### src/rtl/pipe_hazard_ctrl_pkg.sv
// Shared constants and types for the pipeline hazard/sequencing controller:
// MIPS opcode/funct values, PC source encodings and the controller FSM states.
package pipe_ctrl_pkg;

   localparam logic [5:0] OP_RTYPE = 6'h00;
   localparam logic [5:0] OP_J     = 6'h02;
   localparam logic [5:0] OP_JAL   = 6'h03;
   localparam logic [5:0] OP_BEQ   = 6'h04;
   localparam logic [5:0] OP_BNE   = 6'h05;
   localparam logic [5:0] OP_LW    = 6'h23;
   localparam logic [5:0] OP_SW    = 6'h2b;
   localparam logic [5:0] FUNCT_JR = 6'h08;

   localparam logic [1:0] PC_SRC_PC4    = 2'b00;
   localparam logic [1:0] PC_SRC_BRANCH = 2'b01;
   localparam logic [1:0] PC_SRC_JUMP   = 2'b10;
   localparam logic [1:0] PC_SRC_RS     = 2'b11;

   typedef enum logic [1:0] {
      RUN   = 2'd0,
      DRAIN = 2'd1,
      HALT  = 2'd2
   } state_e;

endpackage

### src/rtl/pipe_hazard_ctrl_if.sv
// Pipeline-side view of the hazard controller: ID/EX/MEM status coming in,
// PC / IF-ID / ID-EX control going out. The datapath is the master, the
// controller the slave.
interface pipe_ctrl_if;

   logic [31:0] id_instr;
   logic        id_stop;
   logic        id_equal;
   logic        ex_reg_write;
   logic        ex_mem_read;
   logic [4:0]  ex_dst;
   logic        mem_mem_read;
   logic [4:0]  mem_dst;

   logic        pc_write;
   logic        ifid_write;
   logic        ifid_flush;
   logic        idex_bubble;
   logic [1:0]  pc_src;
   logic        draining;
   logic        halted;

   modport master (
      output id_instr, id_stop, id_equal, ex_reg_write, ex_mem_read, ex_dst,
             mem_mem_read, mem_dst,
      input  pc_write, ifid_write, ifid_flush, idex_bubble, pc_src, draining, halted
   );

   modport slave (
      input  id_instr, id_stop, id_equal, ex_reg_write, ex_mem_read, ex_dst,
             mem_mem_read, mem_dst,
      output pc_write, ifid_write, ifid_flush, idex_bubble, pc_src, draining, halted
   );

endinterface

### src/rtl/pipe_hazard_ctrl_hazard_unit.sv
// Combinational hazard detection for the ID-stage instruction: which source
// registers it reads, load-use hazards, and operand hazards for instructions
// that resolve in ID (BEQ, BNE, JR).
module hazard_unit
   import pipe_ctrl_pkg::*;
(
   input  logic [5:0] op,
   input  logic [4:0] rs,
   input  logic [4:0] rt,
   input  logic [5:0] funct,
   input  logic       ex_reg_write,
   input  logic       ex_mem_read,
   input  logic [4:0] ex_dst,
   input  logic       mem_mem_read,
   input  logic [4:0] mem_dst,
   output logic       uses_rs,
   output logic       uses_rt,
   output logic       load_use,
   output logic       br_hazard
);

   logic is_id_resolved;
   logic ex_match;
   logic mem_match;

   // Source-use decode, destination matching (register 0 never matches) and hazards.
   always_comb begin
      uses_rs        = (op != OP_J) && (op != OP_JAL);
      uses_rt        = (op == OP_RTYPE) || (op == OP_BEQ) || (op == OP_BNE) || (op == OP_SW);
      is_id_resolved = (op == OP_BEQ) || (op == OP_BNE) ||
                       ((op == OP_RTYPE) && (funct == FUNCT_JR));

      ex_match  = (ex_dst != 5'd0) &&
                  ((uses_rs && (ex_dst == rs)) || (uses_rt && (ex_dst == rt)));
      mem_match = (mem_dst != 5'd0) &&
                  ((uses_rs && (mem_dst == rs)) || (uses_rt && (mem_dst == rt)));

      load_use  = ex_mem_read && ex_match;
      br_hazard = is_id_resolved &&
                  ((ex_reg_write && ex_match) || (mem_mem_read && mem_match));
   end

endmodule

### src/rtl/pipe_hazard_ctrl.sv
// Hazard and sequencing controller for the 5-stage MIPS pipeline.
// Stalls on load-use and branch-operand hazards, redirects on taken
// branches/jumps, and on the stop word drains EX/MEM/WB and then halts.
// Optional statistics counters: define PIPE_CTRL_STATS_EN.
module pipe_hazard_ctrl
   import pipe_ctrl_pkg::*;
#(
   parameter int DRAIN_CYCLES = 3,
   parameter int STAT_W       = 32
) (
   input  logic              clk,
   input  logic              rst_n,
   pipe_ctrl_if.slave        bus
`ifdef PIPE_CTRL_STATS_EN
   ,
   output logic [STAT_W-1:0] stat_cycles,
   output logic [STAT_W-1:0] stat_stalls,
   output logic [STAT_W-1:0] stat_flushes
`endif
);

   localparam int CNT_W = (DRAIN_CYCLES > 1) ? $clog2(DRAIN_CYCLES) : 1;

   logic [5:0] op;
   logic [4:0] rs;
   logic [4:0] rt;
   logic [5:0] funct;
   logic       unused_imm_bits;

   logic       uses_rs;
   logic       uses_rt;
   logic       load_use;
   logic       br_hazard;
   logic       stall;

   state_e     state, state_nxt;
   logic [CNT_W-1:0] drain_cnt, drain_cnt_nxt;

   logic       redirect;
   logic [1:0] redirect_src;

   logic       pc_write;
   logic       ifid_write;
   logic       ifid_flush;
   logic       idex_bubble;
   logic [1:0] pc_src;
   logic       draining;
   logic       halted;

   assign op              = bus.id_instr[31:26];
   assign rs              = bus.id_instr[25:21];
   assign rt              = bus.id_instr[20:16];
   assign funct           = bus.id_instr[5:0];
   assign unused_imm_bits = ^bus.id_instr[15:6];

   hazard_unit u_hazard (
      .op           (op),
      .rs           (rs),
      .rt           (rt),
      .funct        (funct),
      .ex_reg_write (bus.ex_reg_write),
      .ex_mem_read  (bus.ex_mem_read),
      .ex_dst       (bus.ex_dst),
      .mem_mem_read (bus.mem_mem_read),
      .mem_dst      (bus.mem_dst),
      .uses_rs      (uses_rs),
      .uses_rt      (uses_rt),
      .load_use     (load_use),
      .br_hazard    (br_hazard)
   );

   assign stall = load_use | br_hazard;

   // Redirect decode for the ID-stage instruction (only honoured when not stalled).
   always_comb begin
      redirect     = 1'b0;
      redirect_src = PC_SRC_PC4;
      if ((op == OP_BEQ && bus.id_equal) || (op == OP_BNE && !bus.id_equal)) begin
         redirect     = 1'b1;
         redirect_src = PC_SRC_BRANCH;
      end else if (op == OP_J || op == OP_JAL) begin
         redirect     = 1'b1;
         redirect_src = PC_SRC_JUMP;
      end else if (op == OP_RTYPE && funct == FUNCT_JR) begin
         redirect     = 1'b1;
         redirect_src = PC_SRC_RS;
      end
   end

   // FSM next state, drain counter and pipeline control outputs.
   always_comb begin
      // NOTE: every output gets a default before any branch, so no path leaves one unassigned (no latch).
      state_nxt     = state;
      drain_cnt_nxt = drain_cnt;
      pc_write      = 1'b0;
      ifid_write    = 1'b0;
      ifid_flush    = 1'b0;
      idex_bubble   = 1'b1;
      pc_src        = PC_SRC_PC4;
      draining      = 1'b0;
      halted        = 1'b0;
      if (rst_n) begin
         case (state)
            RUN: begin
               pc_write    = 1'b1;
               ifid_write  = 1'b1;
               idex_bubble = 1'b0;
               if (stall) begin
                  pc_write    = 1'b0;
                  ifid_write  = 1'b0;
                  idex_bubble = 1'b1;
               end else if (bus.id_stop) begin
                  ifid_flush    = 1'b1;
                  idex_bubble   = 1'b1;
                  pc_write      = 1'b0;
                  state_nxt     = DRAIN;
                  drain_cnt_nxt = CNT_W'(DRAIN_CYCLES - 1);
               end else if (redirect) begin
                  pc_src     = redirect_src;
                  ifid_flush = 1'b1;
               end
            end
            DRAIN: begin
               draining = 1'b1;
               if (drain_cnt == '0) begin
                  state_nxt = HALT;
               end else begin
                  drain_cnt_nxt = drain_cnt - 1'b1;
               end
            end
            HALT: begin
               halted = 1'b1;
            end
            default: begin
               state_nxt = RUN;
            end
         endcase
      end
   end

   // State register and drain counter, synchronously reset.
   always_ff @(posedge clk) begin
      // NOTE: sequential state uses non-blocking assignments so all registers update from pre-edge values.
      if (!rst_n) begin
         state     <= RUN;
         drain_cnt <= '0;
      end else begin
         state     <= state_nxt;
         drain_cnt <= drain_cnt_nxt;
      end
   end

`ifdef PIPE_CTRL_STATS_EN
   // Saturating statistics counters.
   always_ff @(posedge clk) begin
      if (!rst_n) begin
         stat_cycles  <= '0;
         stat_stalls  <= '0;
         stat_flushes <= '0;
      end else begin
         if ((state == RUN || state == DRAIN) && !(&stat_cycles))
            stat_cycles <= stat_cycles + 1'b1;
         if (state == RUN && stall && !(&stat_stalls))
            stat_stalls <= stat_stalls + 1'b1;
         if (ifid_flush && !(&stat_flushes))
            stat_flushes <= stat_flushes + 1'b1;
      end
   end
`endif

   assign bus.pc_write    = pc_write;
   assign bus.ifid_write  = ifid_write;
   assign bus.ifid_flush  = ifid_flush;
   assign bus.idex_bubble = idex_bubble;
   assign bus.pc_src      = pc_src;
   assign bus.draining    = draining;
   assign bus.halted      = halted;

endmodule

### src/flat_wrapper.sv
// flat-port wrapper written by rule: the top's interface ports become plain ports
module pipe_hazard_ctrl_flat import pipe_ctrl_pkg::*;
#(
   parameter int DRAIN_CYCLES = 3,
   parameter int STAT_W       = 32
)
  (clk, rst_n, bus_id_instr, bus_id_stop, bus_id_equal, bus_ex_reg_write, bus_ex_mem_read, bus_ex_dst, bus_mem_mem_read, bus_mem_dst, bus_pc_write, bus_ifid_write, bus_ifid_flush, bus_idex_bubble, bus_pc_src, bus_draining, bus_halted);
  pipe_ctrl_if bus_i ();
  input  logic clk;
  input  logic rst_n;
  input wire logic [$bits(bus_i.id_instr)-1:0] bus_id_instr;
  input wire logic [$bits(bus_i.id_stop)-1:0] bus_id_stop;
  input wire logic [$bits(bus_i.id_equal)-1:0] bus_id_equal;
  input wire logic [$bits(bus_i.ex_reg_write)-1:0] bus_ex_reg_write;
  input wire logic [$bits(bus_i.ex_mem_read)-1:0] bus_ex_mem_read;
  input wire logic [$bits(bus_i.ex_dst)-1:0] bus_ex_dst;
  input wire logic [$bits(bus_i.mem_mem_read)-1:0] bus_mem_mem_read;
  input wire logic [$bits(bus_i.mem_dst)-1:0] bus_mem_dst;
  output wire logic [$bits(bus_i.pc_write)-1:0] bus_pc_write;
  output wire logic [$bits(bus_i.ifid_write)-1:0] bus_ifid_write;
  output wire logic [$bits(bus_i.ifid_flush)-1:0] bus_ifid_flush;
  output wire logic [$bits(bus_i.idex_bubble)-1:0] bus_idex_bubble;
  output wire logic [$bits(bus_i.pc_src)-1:0] bus_pc_src;
  output wire logic [$bits(bus_i.draining)-1:0] bus_draining;
  output wire logic [$bits(bus_i.halted)-1:0] bus_halted;
  assign bus_i.id_instr = bus_id_instr;
  assign bus_i.id_stop = bus_id_stop;
  assign bus_i.id_equal = bus_id_equal;
  assign bus_i.ex_reg_write = bus_ex_reg_write;
  assign bus_i.ex_mem_read = bus_ex_mem_read;
  assign bus_i.ex_dst = bus_ex_dst;
  assign bus_i.mem_mem_read = bus_mem_mem_read;
  assign bus_i.mem_dst = bus_mem_dst;
  assign bus_pc_write = bus_i.pc_write;
  assign bus_ifid_write = bus_i.ifid_write;
  assign bus_ifid_flush = bus_i.ifid_flush;
  assign bus_idex_bubble = bus_i.idex_bubble;
  assign bus_pc_src = bus_i.pc_src;
  assign bus_draining = bus_i.draining;
  assign bus_halted = bus_i.halted;
  pipe_hazard_ctrl #(.DRAIN_CYCLES(DRAIN_CYCLES), .STAT_W(STAT_W)) u_core (.clk(clk), .rst_n(rst_n), .bus(bus_i));
endmodule
### config.mk
export PLATFORM = asap7
export DESIGN_NAME = pipe_hazard_ctrl_flat
export DESIGN_NICKNAME = d
export VERILOG_FILES = /design/src/rtl/pipe_hazard_ctrl_pkg.sv /design/src/rtl/pipe_hazard_ctrl_if.sv /design/src/rtl/pipe_hazard_ctrl_hazard_unit.sv /design/src/rtl/pipe_hazard_ctrl.sv /design/src/flat_wrapper.sv
export SDC_FILE = /design/constraint.sdc
export NUM_CORES = 1
export LEC_CHECK = 0
export BUFFER_PORTS_ARGS = -buffer_cell BUFx2_ASAP7_75t_R
export CAP_MARGIN = 20
export CORE_MARGIN = 1
export CORE_UTILIZATION = 46
export CORNER = TC
export DETAILED_ROUTE_END_ITERATION = 12
export GPL_ROUTABILITY_DRIVEN = 1
export PLACE_DENSITY = 0.92
export SLEW_MARGIN = 20
export SYNTH_ARGS = -nofsm -noshare
export SYNTH_HDL_FRONTEND = slang
export SYNTH_SLANG_ARGS = --single-unit
### constraint.sdc
# times in ps, capacitances in fF
create_clock -name clk -period 655 [get_ports clk]
set_input_delay 32.75 -clock clk [delete_from_list [all_inputs] [get_ports clk]]
set_output_delay 32.75 -clock clk [all_outputs]
set_load 1 [all_outputs]
Yosys cells after proc, flatten, opt, wreduce, memory -nomap -nowiden
Index checks and enable logic that the tools add are counted.
{"block": "op_classes", "eq_ne": 18, "reduce_logical": 33, "bitwise_logic": 2, "n_addsub": 1, "muxes": 39}
{"op": "2-to-1 mux 2 bit", "n": 14}
{"op": "2-to-1 mux 1 bit", "n": 23}
{"op": "equality test 5 bit", "n": 4}
{"op": "logical AND 1 bit", "n": 14}
{"op": "equality test 6 x 2 -> 1 bit (second input constant)", "n": 2}
{"op": "equality test 6 x 3 -> 1 bit (second input constant)", "n": 2}
{"op": "!= test 6 x 2 -> 1 bit (second input constant)", "n": 2}
{"op": "logical OR 1 bit", "n": 10}
{"op": "nonzero test 5 bit", "n": 2}
{"op": "AND reduction 4 bit", "n": 2}
{"op": "equality test 6 x 4 -> 1 bit (second input constant)", "n": 1}
{"op": "equality test 6 bit (second input constant)", "n": 1}
{"op": "zero test 6 bit", "n": 1}
{"op": "!= test 2 bit (second input constant)", "n": 3}
{"op": "one-hot mux 2 bit (3 select lines)", "n": 1}
{"op": "zero test 2 bit", "n": 2}
{"op": "one-hot mux 2 bit (2 select lines)", "n": 1}
{"op": "equality test 2 x 1 -> 1 bit (second input constant)", "n": 1}
{"op": "equality test 2 bit (second input constant)", "n": 1}
{"op": "!= test 2 x 1 -> 1 bit (second input constant)", "n": 1}
{"op": "nonzero test 2 bit", "n": 1}
{"op": "subtractor 2 x 1 -> 2 bit (second input constant)", "n": 1}
{"op": "zero test 1 bit", "n": 1}
{"op": "NOT 1 bit", "n": 1}
{"op": "bitwise OR 1 bit", "n": 1}
{"block": "word_totals", "in_bits": 49, "reg_bits": 4}

Longest topological paths before layout
Gate-level depths: netlist of run 1.
{"block": "depth", "depth_word": 14, "ltp_mapped": 8, "mapped_depth_nobuf": 7}

Modules after synthesis
Synthesis of run 1 repeated with hierarchy kept, for this count alone.
{"block": "unflattened", "cells_unflattened": 95, "area_unflattened_um2": 11.037}
{"mod": "hazard_unit", "cells_per_inst": 48, "area_per_inst_um2": 6.080, "instances": 1}
{"mod": "pipe_hazard_ctrl", "cells_per_inst": 47, "area_per_inst_um2": 4.957, "instances": 1}

Worst setup path after synthesis of run 1
OpenSTA, ideal clock, no wires.
{"block": "synth_path", "path_type": "input port to output port", "from": "input port bus_id_instr[27]", "to": "output port bus_ifid_flush", "cell_stages": 7, "arrival_time_ps": 287.1, "setup_slack_ps": 335.2, "t_required_ps": 622.2, "cell_sequence": "OR4x2 OR5x1 OR5x1 OAI21x1 OA21x2 NOR3x1 OA211x2"}
{"block": "synth_via", "elab_chain_cells": 14, "word_cells_on_any_way": 41}
{"element": "start, declared", "line": "flat_wrapper.sv:11", "source": "input wire logic [$bits(bus_i.id_instr)-1:0] bus_id_instr;"}
{"element": "equality test 6 x 3 -> 1 bit / zero test 6 bit (equally long branches)"}
{"element": "logical OR 1 bit (3 in series)", "line": "pipe_hazard_ctrl_hazard_unit.sv:29", "source": "uses_rt = (op == OP_RTYPE) || (op == OP_BEQ) || (op == OP_BNE) || (op == OP_SW);"}
{"element": "logical AND 1 bit (on tied branches)", "line": "pipe_hazard_ctrl_hazard_unit.sv:34, pipe_hazard_ctrl_hazard_unit.sv:36"}
{"element": "logical OR 1 bit (on tied branches)", "line": "pipe_hazard_ctrl_hazard_unit.sv:34, pipe_hazard_ctrl_hazard_unit.sv:36"}
{"element": "logical AND 1 bit (on tied branches)", "line": "pipe_hazard_ctrl_hazard_unit.sv:33, pipe_hazard_ctrl_hazard_unit.sv:35"}
{"element": "logical AND 1 bit", "line": "pipe_hazard_ctrl_hazard_unit.sv:40", "source": "((ex_reg_write && ex_match) || (mem_mem_read && mem_match));"}
{"element": "logical OR 1 bit", "line": "pipe_hazard_ctrl_hazard_unit.sv:40"}
{"element": "logical AND 1 bit", "line": "pipe_hazard_ctrl_hazard_unit.sv:39", "source": "br_hazard = is_id_resolved &&"}
{"element": "bitwise OR 1 bit", "line": "pipe_hazard_ctrl.sv:72", "source": "assign stall = load_use | br_hazard;"}
{"element": "2-to-1 mux 1 bit *", "line": "pipe_hazard_ctrl.sv:108", "source": "if (stall) begin"}
{"element": "2-to-1 mux 1 bit *", "line": "pipe_hazard_ctrl.sv:103", "source": "case (state)"}
{"element": "2-to-1 mux 1 bit *", "line": "pipe_hazard_ctrl.sv:102", "source": "if (rst_n) begin"}
{"element": "end, declared", "line": "flat_wrapper.sv:21", "source": "output wire logic [$bits(bus_i.ifid_flush)-1:0] bus_ifid_flush;"}
Every way passes the cells marked *; elsewhere a longest branch is shown, timed or not.

Worst setup path in the final report of run 1
Same ends and word-level chain as after synthesis.

==> flow_metrics.tcl, run 1 <==
set metrics [dict create \
    die_area_um2 44.9 \
    core_um2 21.3 \
    wire_per_inst_um 1.43 \
    hpwl_um 225 \
    ys_types 22 \
    r2r_end "u_core.drain_cnt[0]" \
    synth_top_area_cell "XNOR2x2" \
    cts_setup_buffers 0 \
    synth_comb_area_leader "XOR/XNOR gates" \
    final_area_um2 14.6 \
    drt-total-wl_um 238 \
    irDropWorstVdd_uv 1420 \
    min_from "rst_n" \
    post_cts_resized 0 \
    synth-compound-area-share_pct 17.0 \
    ioPinCount 57 \
    clk_pin_slew_ps 10 \
    cts-buffers-inserted 3 \
    fin_crit_ps 367 \
    power_density_nw_per_um2 2480 \
    outcome "completed" \
    clk_latency_ps 34 \
    reg2reg_depth 3 \
    cts_max_level 1 \
    synth_xor_area_share_pct 34.7 \
    syn_inst 84 \
    regArea_um2 1.17 \
    cts_buffer_depth 2 \
    area_growth_pct 43.4 \
    drtPass1Iterations 2 \
    worstPathRequired_ps 622 \
    drcViolationCount 0 \
    vias 970 \
    syn_avg_cell_area_um2 0.121 \
    whs_endpoint "u_core.state[1]" \
    critPathLaunchType "input port" \
    cts_hold_buf 0 \
    mappedNetlistNets 133 \
    finalSetupViolCount 0 \
    hold_depth 2 \
    cap_violations 0 \
    fillers 128 \
    initial_utilization_pct 47.7 \
    port_buffers 46 \
    die_y_um 6.70 \
    endpoint_kind "primary output" \
    grt_pass1_wl_um 398 \
    grtUsagem3_pct 15.1 \
    leakagePower_nw 11.8 \
    synth_warnings 1 \
    tightest_slew_ps 50.8 \
    fin_ws_ps 288 \
    use_m4_pct 4.28 \
    fin_nets 183 \
    post-place-ws_ps 288 \
    cts_tree "built" \
    synth_top_area_share_pct 33.1 \
    r2r_slack_ps 467 \
    fin_setup_tns_ps 0 \
    max_freq_ghz 2.73 \
    ys_ff_latch 4 \
    hold_class "input port to flop" \
    grt_util_all_layers_pct 6.94 \
    finalNonFillerCells 166 \
    yosys.area_share.adder_pct 0 \
    vias_per_cell 5.84 \
    place.gp.congestion 0.494 \
    cp_max_fo 4 \
    cp_data_arrival_time_ps 334 \
    final_cell_mix "49 x BUFx2, 21 x XNOR2x2, 10 x INVx1, 10 x AND3x1, 6 x OR5x1" \
    drt_iter0_markers 10 \
    rows 17 \
    grt_overflow_total 0 \
    hold_viol_final 0 \
    slew_headroom_pct 84.1 \
    placed_cell_area_um2 14.4 \
    root_buffer "BUFx2" \
    grt_start_max_net_pins 9 \
    grt_pass1_vias 1071 \
    clock_sinks 4 \
    m2_usage_pct 10.7 \
    dp.cells 163 \
    final_common_cell "BUFx2" \
    die_w_um 6.70 \
    synth_area_um2 10.2 \
    seq_area_frac_synth_pct 11.5 \
    multi_input_area_um2 8.37 \
    busiest_layer "M3" \
    layout-drive-gt1-share_pct 64.4 \
    yosys-top-cells-area "XNOR2x2 33%, DFFHQNx1 11%, AND3x1 8.6%" \
    finalCritPeriodShare_pct 56.0 \
    antenna_cells 0 \
    fin_worst_skew_ps 1.25 \
    synthSimpleGateAreaFrac_pct 30.5 \
    r2r_start "u_core.state[1]" \
    path_class "input port to primary output" \
    utilization_pct 68.5 \
    final_max_slew_viol_count 0 \
    ant_nets 0 \
    rsz0062_at_grt "no" \
]
metrics by stage:
step / hold slack, ps / power [mW]
6_report: 33.1 / 0.0362
5_1_grt: 32.7 / 0.0375
4_1_cts: 32.9 / 0.0363
3_5_place_dp: 69.5 / 0.0290
3_3_place_gp: 68.3 / 0.0286
2_1_floorplan: 40.4 / 0.0218
state kept, by name, indices dropped and copies added (netlist names):
register and flops:
u_core.drain_cnt 2, u_core.state 2
cell usage after synthesis:
library cell  count
OR5x1             6
OAI21x1           1
AND3x1           10
AO32x2            1
OR4x2             2
DFFHQNx1          4
BUFx6f            1
OA211x2           3
AO21x1            2
AND5x1            2
OR3x1             1
AOI21x1           3
NAND2x1           4
XOR2x2            1
XNOR2x2          21
NOR3x1            1
AND4x1            2
AOI221x1          1
AND2x2            3
OA21x2            4
INVx1            10
INVx2             1
power by group:
part / internal [mW] / switching, mW
Combinational: 0.0120 / 0.00743
Sequential: 0.00838 / 0.000953
Clock: 0.00460 / 0.00278
Total: 0.0250 / 0.0112
worst max path at each step:
stage	from	endpoint	slack [ps]
after floorplan	bus_id_instr[27]	bus_ifid_flush	335
after global placement	bus_id_instr[27]	bus_ifid_flush	291
after detailed placement	bus_id_instr[27]	bus_ifid_flush	288
after CTS	bus_id_instr[27]	bus_ifid_flush	288
after global routing	bus_id_instr[27]	bus_ifid_flush	280
final	bus_id_instr[27]	bus_ifid_flush	288
cell families (layout without fill, tap and decap cells):
family                    after synthesis  in the layout
DFF                                     4              4
AOI/OAI and AO/OA                      15             15
and+or+nand+nor                        31             31
xor gates and xnor gates               22             22
buffers and inverters                  12             60
layer usage:
metal	wire, um	up-vias
M7	0	-
M3	115	68
M4	29	23
M6	0	0
M2	71	477
M5	20	0
M1	-	402
critical path: stages:
cell and delay (ps):
BUFx2 17, OR4x2 53, OR5x1 49, OR5x1 61, OAI21x1 12, OA21x2 28
NOR3x1 16, OA211x2 42, BUFx2 21
layout make-up:
class	count	share of cell area [%]
multi-input cells	68	57.3
clock buffers	3	1.50
flip-flops and latches	4	7.99
repair buffers	46	23.0
inverters	11	3.40
well taps	34	6.79
Power figures use the tool's default switching activity.
==> run 2, diff against run 1 <==
Settings changed: ABC_AREA set to 1, PLACE_DENSITY 0.92 to 0.87.
Clock period 655 ps to 350 ps, I/O delays scaled along.
==> flow_metrics.tcl, run 2 <==
set metrics [dict create \
    outcome "completed" \
    drtPass1Iterations 2 \
    cp_num_buf_inv 3 \
    finalSetupViolCount 0 \
    antenna_cells 0 \
    ys_ff_latch 4 \
    initial_utilization_pct 48.0 \
    cts_tree "built" \
    fin_setup_tns_ps 0 \
    dp.cells 192 \
    final_cell_mix "49 x BUFx2, 15 x INVx1, 14 x NOR2x1, 12 x XNOR2x2, 7 x OAI21x1" \
    grt_pass1_vias 1149 \
    rows 19 \
    ant_nets 0 \
    power_density_nw_per_um2 4620 \
    vias_per_cell 5.10 \
    layout-drive-gt1-share_pct 55.4 \
    hold-worst-slack_ps 8.23 \
    synth.most_common_cell "INVx1" \
    cpMostUsedCell "BUFx2" \
    hpwl_um 246 \
    synth-async-reset-ratio_pct 0 \
    mappedNetlistNets 157 \
    cts_hold_buf 0 \
    area_growth_pct 36.3 \
    cts-buffers-inserted 3 \
    slowest_delay_ps 38 \
    synth_ff_type "DFFHQNx1" \
    slowest_stage "AND3x4" \
    core_um2 26.9 \
    critPathLaunchType "input port" \
    synth_top_area_share_pct 14.9 \
    seq_area_frac_synth_pct 9.05 \
    clk_pin_slew_ps 9 \
    slew_headroom_pct 82.9 \
    path_class "input port to primary output" \
    syn_avg_cell_area_um2 0.119 \
    cap_violations 0 \
    grt_pass1_wl_um 454 \
    die_area_um2 53.2 \
    wire_per_inst_um 1.27 \
    die_y_um 7.29 \
    place.gp.congestion 0.524 \
    fin_worst_skew_ps 1.54 \
    die_w_um 7.29 \
    vias 995 \
    finalCritPeriodShare_pct 78.8 \
    clk_latency_ps 34 \
    crit_path_cell_trace "BUFx2 > NOR2x2 > NAND3x1 > INVx1 > NOR3x1 > OAI21x1 > NOR2x1 > AOI21x1 > AND3x4 > AND2x4 > BUFx2" \
    fin_nets 208 \
    max_freq_ghz 3.63 \
    fin_ws_ps 74.3 \
    finalNonFillerCells 195 \
    grt_start_max_net_pins 6 \
    endpoint_kind "primary output" \
    port_buffers 46 \
    cp-startpoint "bus_id_instr[28]" \
    drt_iter0_markers 1 \
    r2r_slack_ps 160 \
    irDropWorstVdd_uv 2920 \
    final_common_cell "BUFx2" \
    cpLargestDelayFamily "simple AND/OR/NAND/NOR gates" \
    yosys-top-cells-area "XNOR2x2 15%, NOR2x1 9.5%, DFFHQNx1 9.0%" \
    final_max_slew_viol_count 0 \
    fin_crit_ps 276 \
    utilization_pct 65.4 \
    rsz0062_at_grt "no" \
    drt-total-wl_um 247 \
    cp_max_fo 5 \
    worstPathRequired_ps 333 \
    ioPinCount 57 \
    ys_types 24 \
    grt_overflow_total 0 \
    root_buffer "BUFx2" \
    clock_sinks 4 \
    post_cts_resized 0 \
    synth_common_cells "15 x INVx1, 14 x NOR2x1, 12 x XNOR2x2, 7 x OAI21x1" \
    grt_util_all_layers_pct 6.66 \
    tightest_slew_ps 54.8 \
    drcViolationCount 0 \
    synth_area_um2 12.9 \
    post-place-ws_ps 73.9 \
    reg_top3 "u_core.drain_cnt: 2 flops, u_core.state: 2 flops" \
    cts_max_level 1 \
    cp_data_arrival_time_ps 258 \
    synth_top_area_cell "XNOR2x2" \
    hold_viol_final 0 \
    r2r_start "u_core.state[1]" \
    syn_inst 108 \
    hold_class "input port to flop" \
    cts_setup_buffers 0 \
    cts_buffer_depth 2 \
    min_from "rst_n" \
    leakagePower_nw 13.9 \
    synth_warnings 1 \
]
==> run 2: stage by stage <==
stage	area (um^2)	total power [mW]
finish	17.6	0.0812
CTS	17.6	0.0821
global placement	17.4	0.0668
floorplan	12.9	0.0522
detailed placement	17.4	0.0679
global route	17.6	0.0849
==> run 2: kinds of logic (layout without fill, tap and decap cells) <==
kind of cell / count (synthesis) / after routing / synth area share [%]
AND/OR/NAND/NOR: 52 / 52 / 45.2
XOR/XNOR: 21 / 21 / 26.6
AO/OA/AOI/OAI: 15 / 15 / 13.6
flip-flops: 4 / 4 / 9.05
buffers and inverters: 16 / 65 / 5.54
==> run 2: final timing paths <==
path                              end  depth (start not counted)
setup / recovery        bus_pc_src[0]                         11
hold / removal    u_core.drain_cnt[0]                          3
setup reg to reg  u_core.drain_cnt[0]                          6
hold reg to reg   u_core.drain_cnt[1]                          1
==> run 2: routing by layer <==
metal	routed length (um)	global-route usage [%]	vias up
M1	-	-	438
M4	29	3.33	20
M3	122	14.4	60
M7	0	0	-
M2	77	11.4	477
M5	17	3.32	0
M6	0	0	0
==> run 2: where the power goes <==
| group | internal [mW] | switching (mW) | leakage, nW |
|---|---|---|---|
| clock network | 0.00862 | 0.00546 | 0.205 |
| registers | 0.0167 | 0.00194 | 0.903 |
| logic | 0.0257 | 0.0228 | 12.8 |
==> run 2: area by class of cell <==
cell class,count,area [um^2]
multi-input combinational,88,11.0
tap,38,1.11
fill,171,9.30
clock buffer,3,0.219
sequential,4,1.17
inverter,16,0.714
timing repair buffer,46,3.35
==> run 2: worst register-to-register path, stage delays in order (launching register included) <==
cell and delay, ps:
DFFHQNx1 61, INVx1 16, OR2x2 28, NOR2x1 16, AOI21x1 18, AND2x2 29
NOR2x2 10
==> run 3, diff against run 2 <==
Clock period 350 ps to 280 ps, I/O delays scaled along.
==> flow_metrics.tcl, run 3 (synthesis gave the netlist of run 2 again) <==
set metrics [dict create \
    clk_latency_ps 35 \
    r2r_start "u_core.state[1]" \
    drt-total-wl_um 257 \
    fin_setup_tns_ps 0 \
    placed_cell_area_um2 17.4 \
    power_density_nw_per_um2 5810 \
    top_layer_used "M5" \
    slowest_stage "AND3x4" \
    cp_data_arrival_time_ps 254 \
    final_area_um2 17.6 \
    finalCritPeriodShare_pct 95.7 \
    cts_max_level 1 \
    r2r_slack_ps 87 \
    fin_worst_skew_ps 1.42 \
    grt_overflow_total 0 \
    clock_sinks 4 \
    drt_iter0_markers 0 \
    hpwl_um 250 \
    place.gp.congestion 0.523 \
    r2r_end "u_core.drain_cnt[0]" \
    fin_crit_ps 268 \
    initial_utilization_pct 48.0 \
    ant_nets 0 \
    max_freq_ghz 3.73 \
    post_cts_resized 0 \
    fin_nets 208 \
    cap_violations 0 \
    drcViolationCount 0 \
    grt_pass1_vias 1187 \
    wl_m4_um 31 \
    finalSetupViolCount 0 \
    tightest_slew_ps 54.6 \
    worstPathRequired_ps 266 \
    cts_hold_buf 0 \
    leakagePower_nw 13.9 \
    endpoint_kind "primary output" \
    ioPinCount 57 \
    layout-drive-gt1-share_pct 55.4 \
    cpMostUsedCell "BUFx2" \
    antenna_cells 0 \
    area_growth_pct 36.3 \
    rsz0062_at_grt "no" \
    hold_viol_final 0 \
    core_um2 26.9 \
    dp.cells 192 \
    finalNonFillerCells 195 \
    irDropWorstVdd_uv 4420 \
    root_buffer "BUFx2" \
    clk_pin_slew_ps 10 \
    wire_per_inst_um 1.32 \
    reg2reg_depth 6 \
    slew_headroom_pct 82.9 \
    grt_pass1_wl_um 451 \
    die_y_um 7.29 \
    min_from "rst_n" \
    die_area_um2 53.2 \
    final_common_cell "BUFx2" \
    cts_buffer_depth 2 \
    fin_ws_ps 12.1 \
    hold_class "input port to flop" \
    final_max_slew_viol_count 0 \
    vias 1012 \
    cts_setup_buffers 0 \
    port_buffers 46 \
    die_w_um 7.29 \
    cp_max_fo 5 \
    critPathLaunchType "input port" \
    rows 19 \
    reg_top3 "u_core.drain_cnt: 2 flops, u_core.state: 2 flops" \
    wl_m3_um 123 \
    fillers 145 \
    hold_depth 3 \
    cts-buffers-inserted 3 \
    path_class "input port to primary output" \
    crit_path_cell_trace "BUFx2 > NOR2x2 > NAND3x1 > INVx1 > NOR3x1 > OAI21x1 > NOR2x1 > AOI21x1 > AND3x4 > AND2x4 > BUFx2" \
    cts_tree "built" \
    grt_start_max_net_pins 6 \
    grt_util_all_layers_pct 6.73 \
    post-place-ws_ps 11.6 \
    final_cell_mix "49 x BUFx2, 15 x INVx1, 14 x NOR2x1, 12 x XNOR2x2, 7 x OAI21x1" \
    slowest_delay_ps 38 \
    drtPass1Iterations 1 \
    drt-m2-wl_um 78 \
    outcome "completed" \
    vias_per_cell 5.19 \
    whs_endpoint "u_core.drain_cnt[0]" \
]
-- run 3: cell counts in the layout (fill, tap and decap cells not counted) --
No cell type changed its count.
-- run 3: routing by layer --
metal / up-vias / GRT usage, %
M5: 0 / 4.49
M3: 64 / 13.9
M4: 22 / 3.82
M2: 487 / 11.0
M7: - / 0
M1: 439 / -
M6: 0 / 0
-- run 3: power breakdown --
group / total (mW) / switching, mW / leakage [nW] / internal [mW]
Sequential: 0.0233 / 0.00244 / 0.903 / 0.0209
Combinational: 0.0607 / 0.0286 / 12.8 / 0.0321
Clock: 0.0181 / 0.00731 / 0.205 / 0.0108
Total: 0.102 / 0.0383 / 13.9 / 0.0637
-- run 3: final cells by class --
cell class | instances | area [um^2] | area share [%]
inverter | 16 | 0.714 | 4.07
multi-input combinational | 88 | 11.0 | 62.7
timing repair buffer | 46 | 3.35 | 19.1
tap | 38 | 1.11 | 6.31
sequential | 4 | 1.17 | 6.64
clock buffer | 3 | 0.219 | 1.24
-- run 3: how the worst max path moves through the flow --
| stage | startpoint | endpoint | slack, ps | cells after the start |
|---|---|---|---|---|
| final | bus_id_instr[28] | bus_pc_src[0] | 12 | 11 |
| after global routing | bus_id_instr[28] | bus_pc_src[0] | 0.6 | 11 |
| after CTS | bus_id_instr[28] | bus_pc_src[0] | 11 | 11 |
| after detailed placement | bus_id_instr[28] | bus_pc_src[0] | 12 | 11 |
| after global placement | bus_id_instr[28] | bus_pc_src[0] | 15 | 11 |
| after floorplan | bus_id_instr[21] | u_core.drain_cnt[0] | 56 | 9 |
-- run 3: through the flow --
stage	hold WS, ps	util, %	power, mW
2_1_floorplan	15.8	-	0.0652
3_3_place_gp	41.0	64.6	0.0836
3_5_place_dp	41.2	64.6	0.0849
4_1_cts	3.50	65.4	0.103
5_1_grt	3.99	65.4	0.106
6_report	3.92	65.4	0.102
-- run 3: critical path, delay by kind of cell --
kind / cells / cell delay (ps)
buffers and inverters: 3 / 60
AOI/OAI and AO/OA: 2 / 53
and+or+nand+nor: 6 / 126
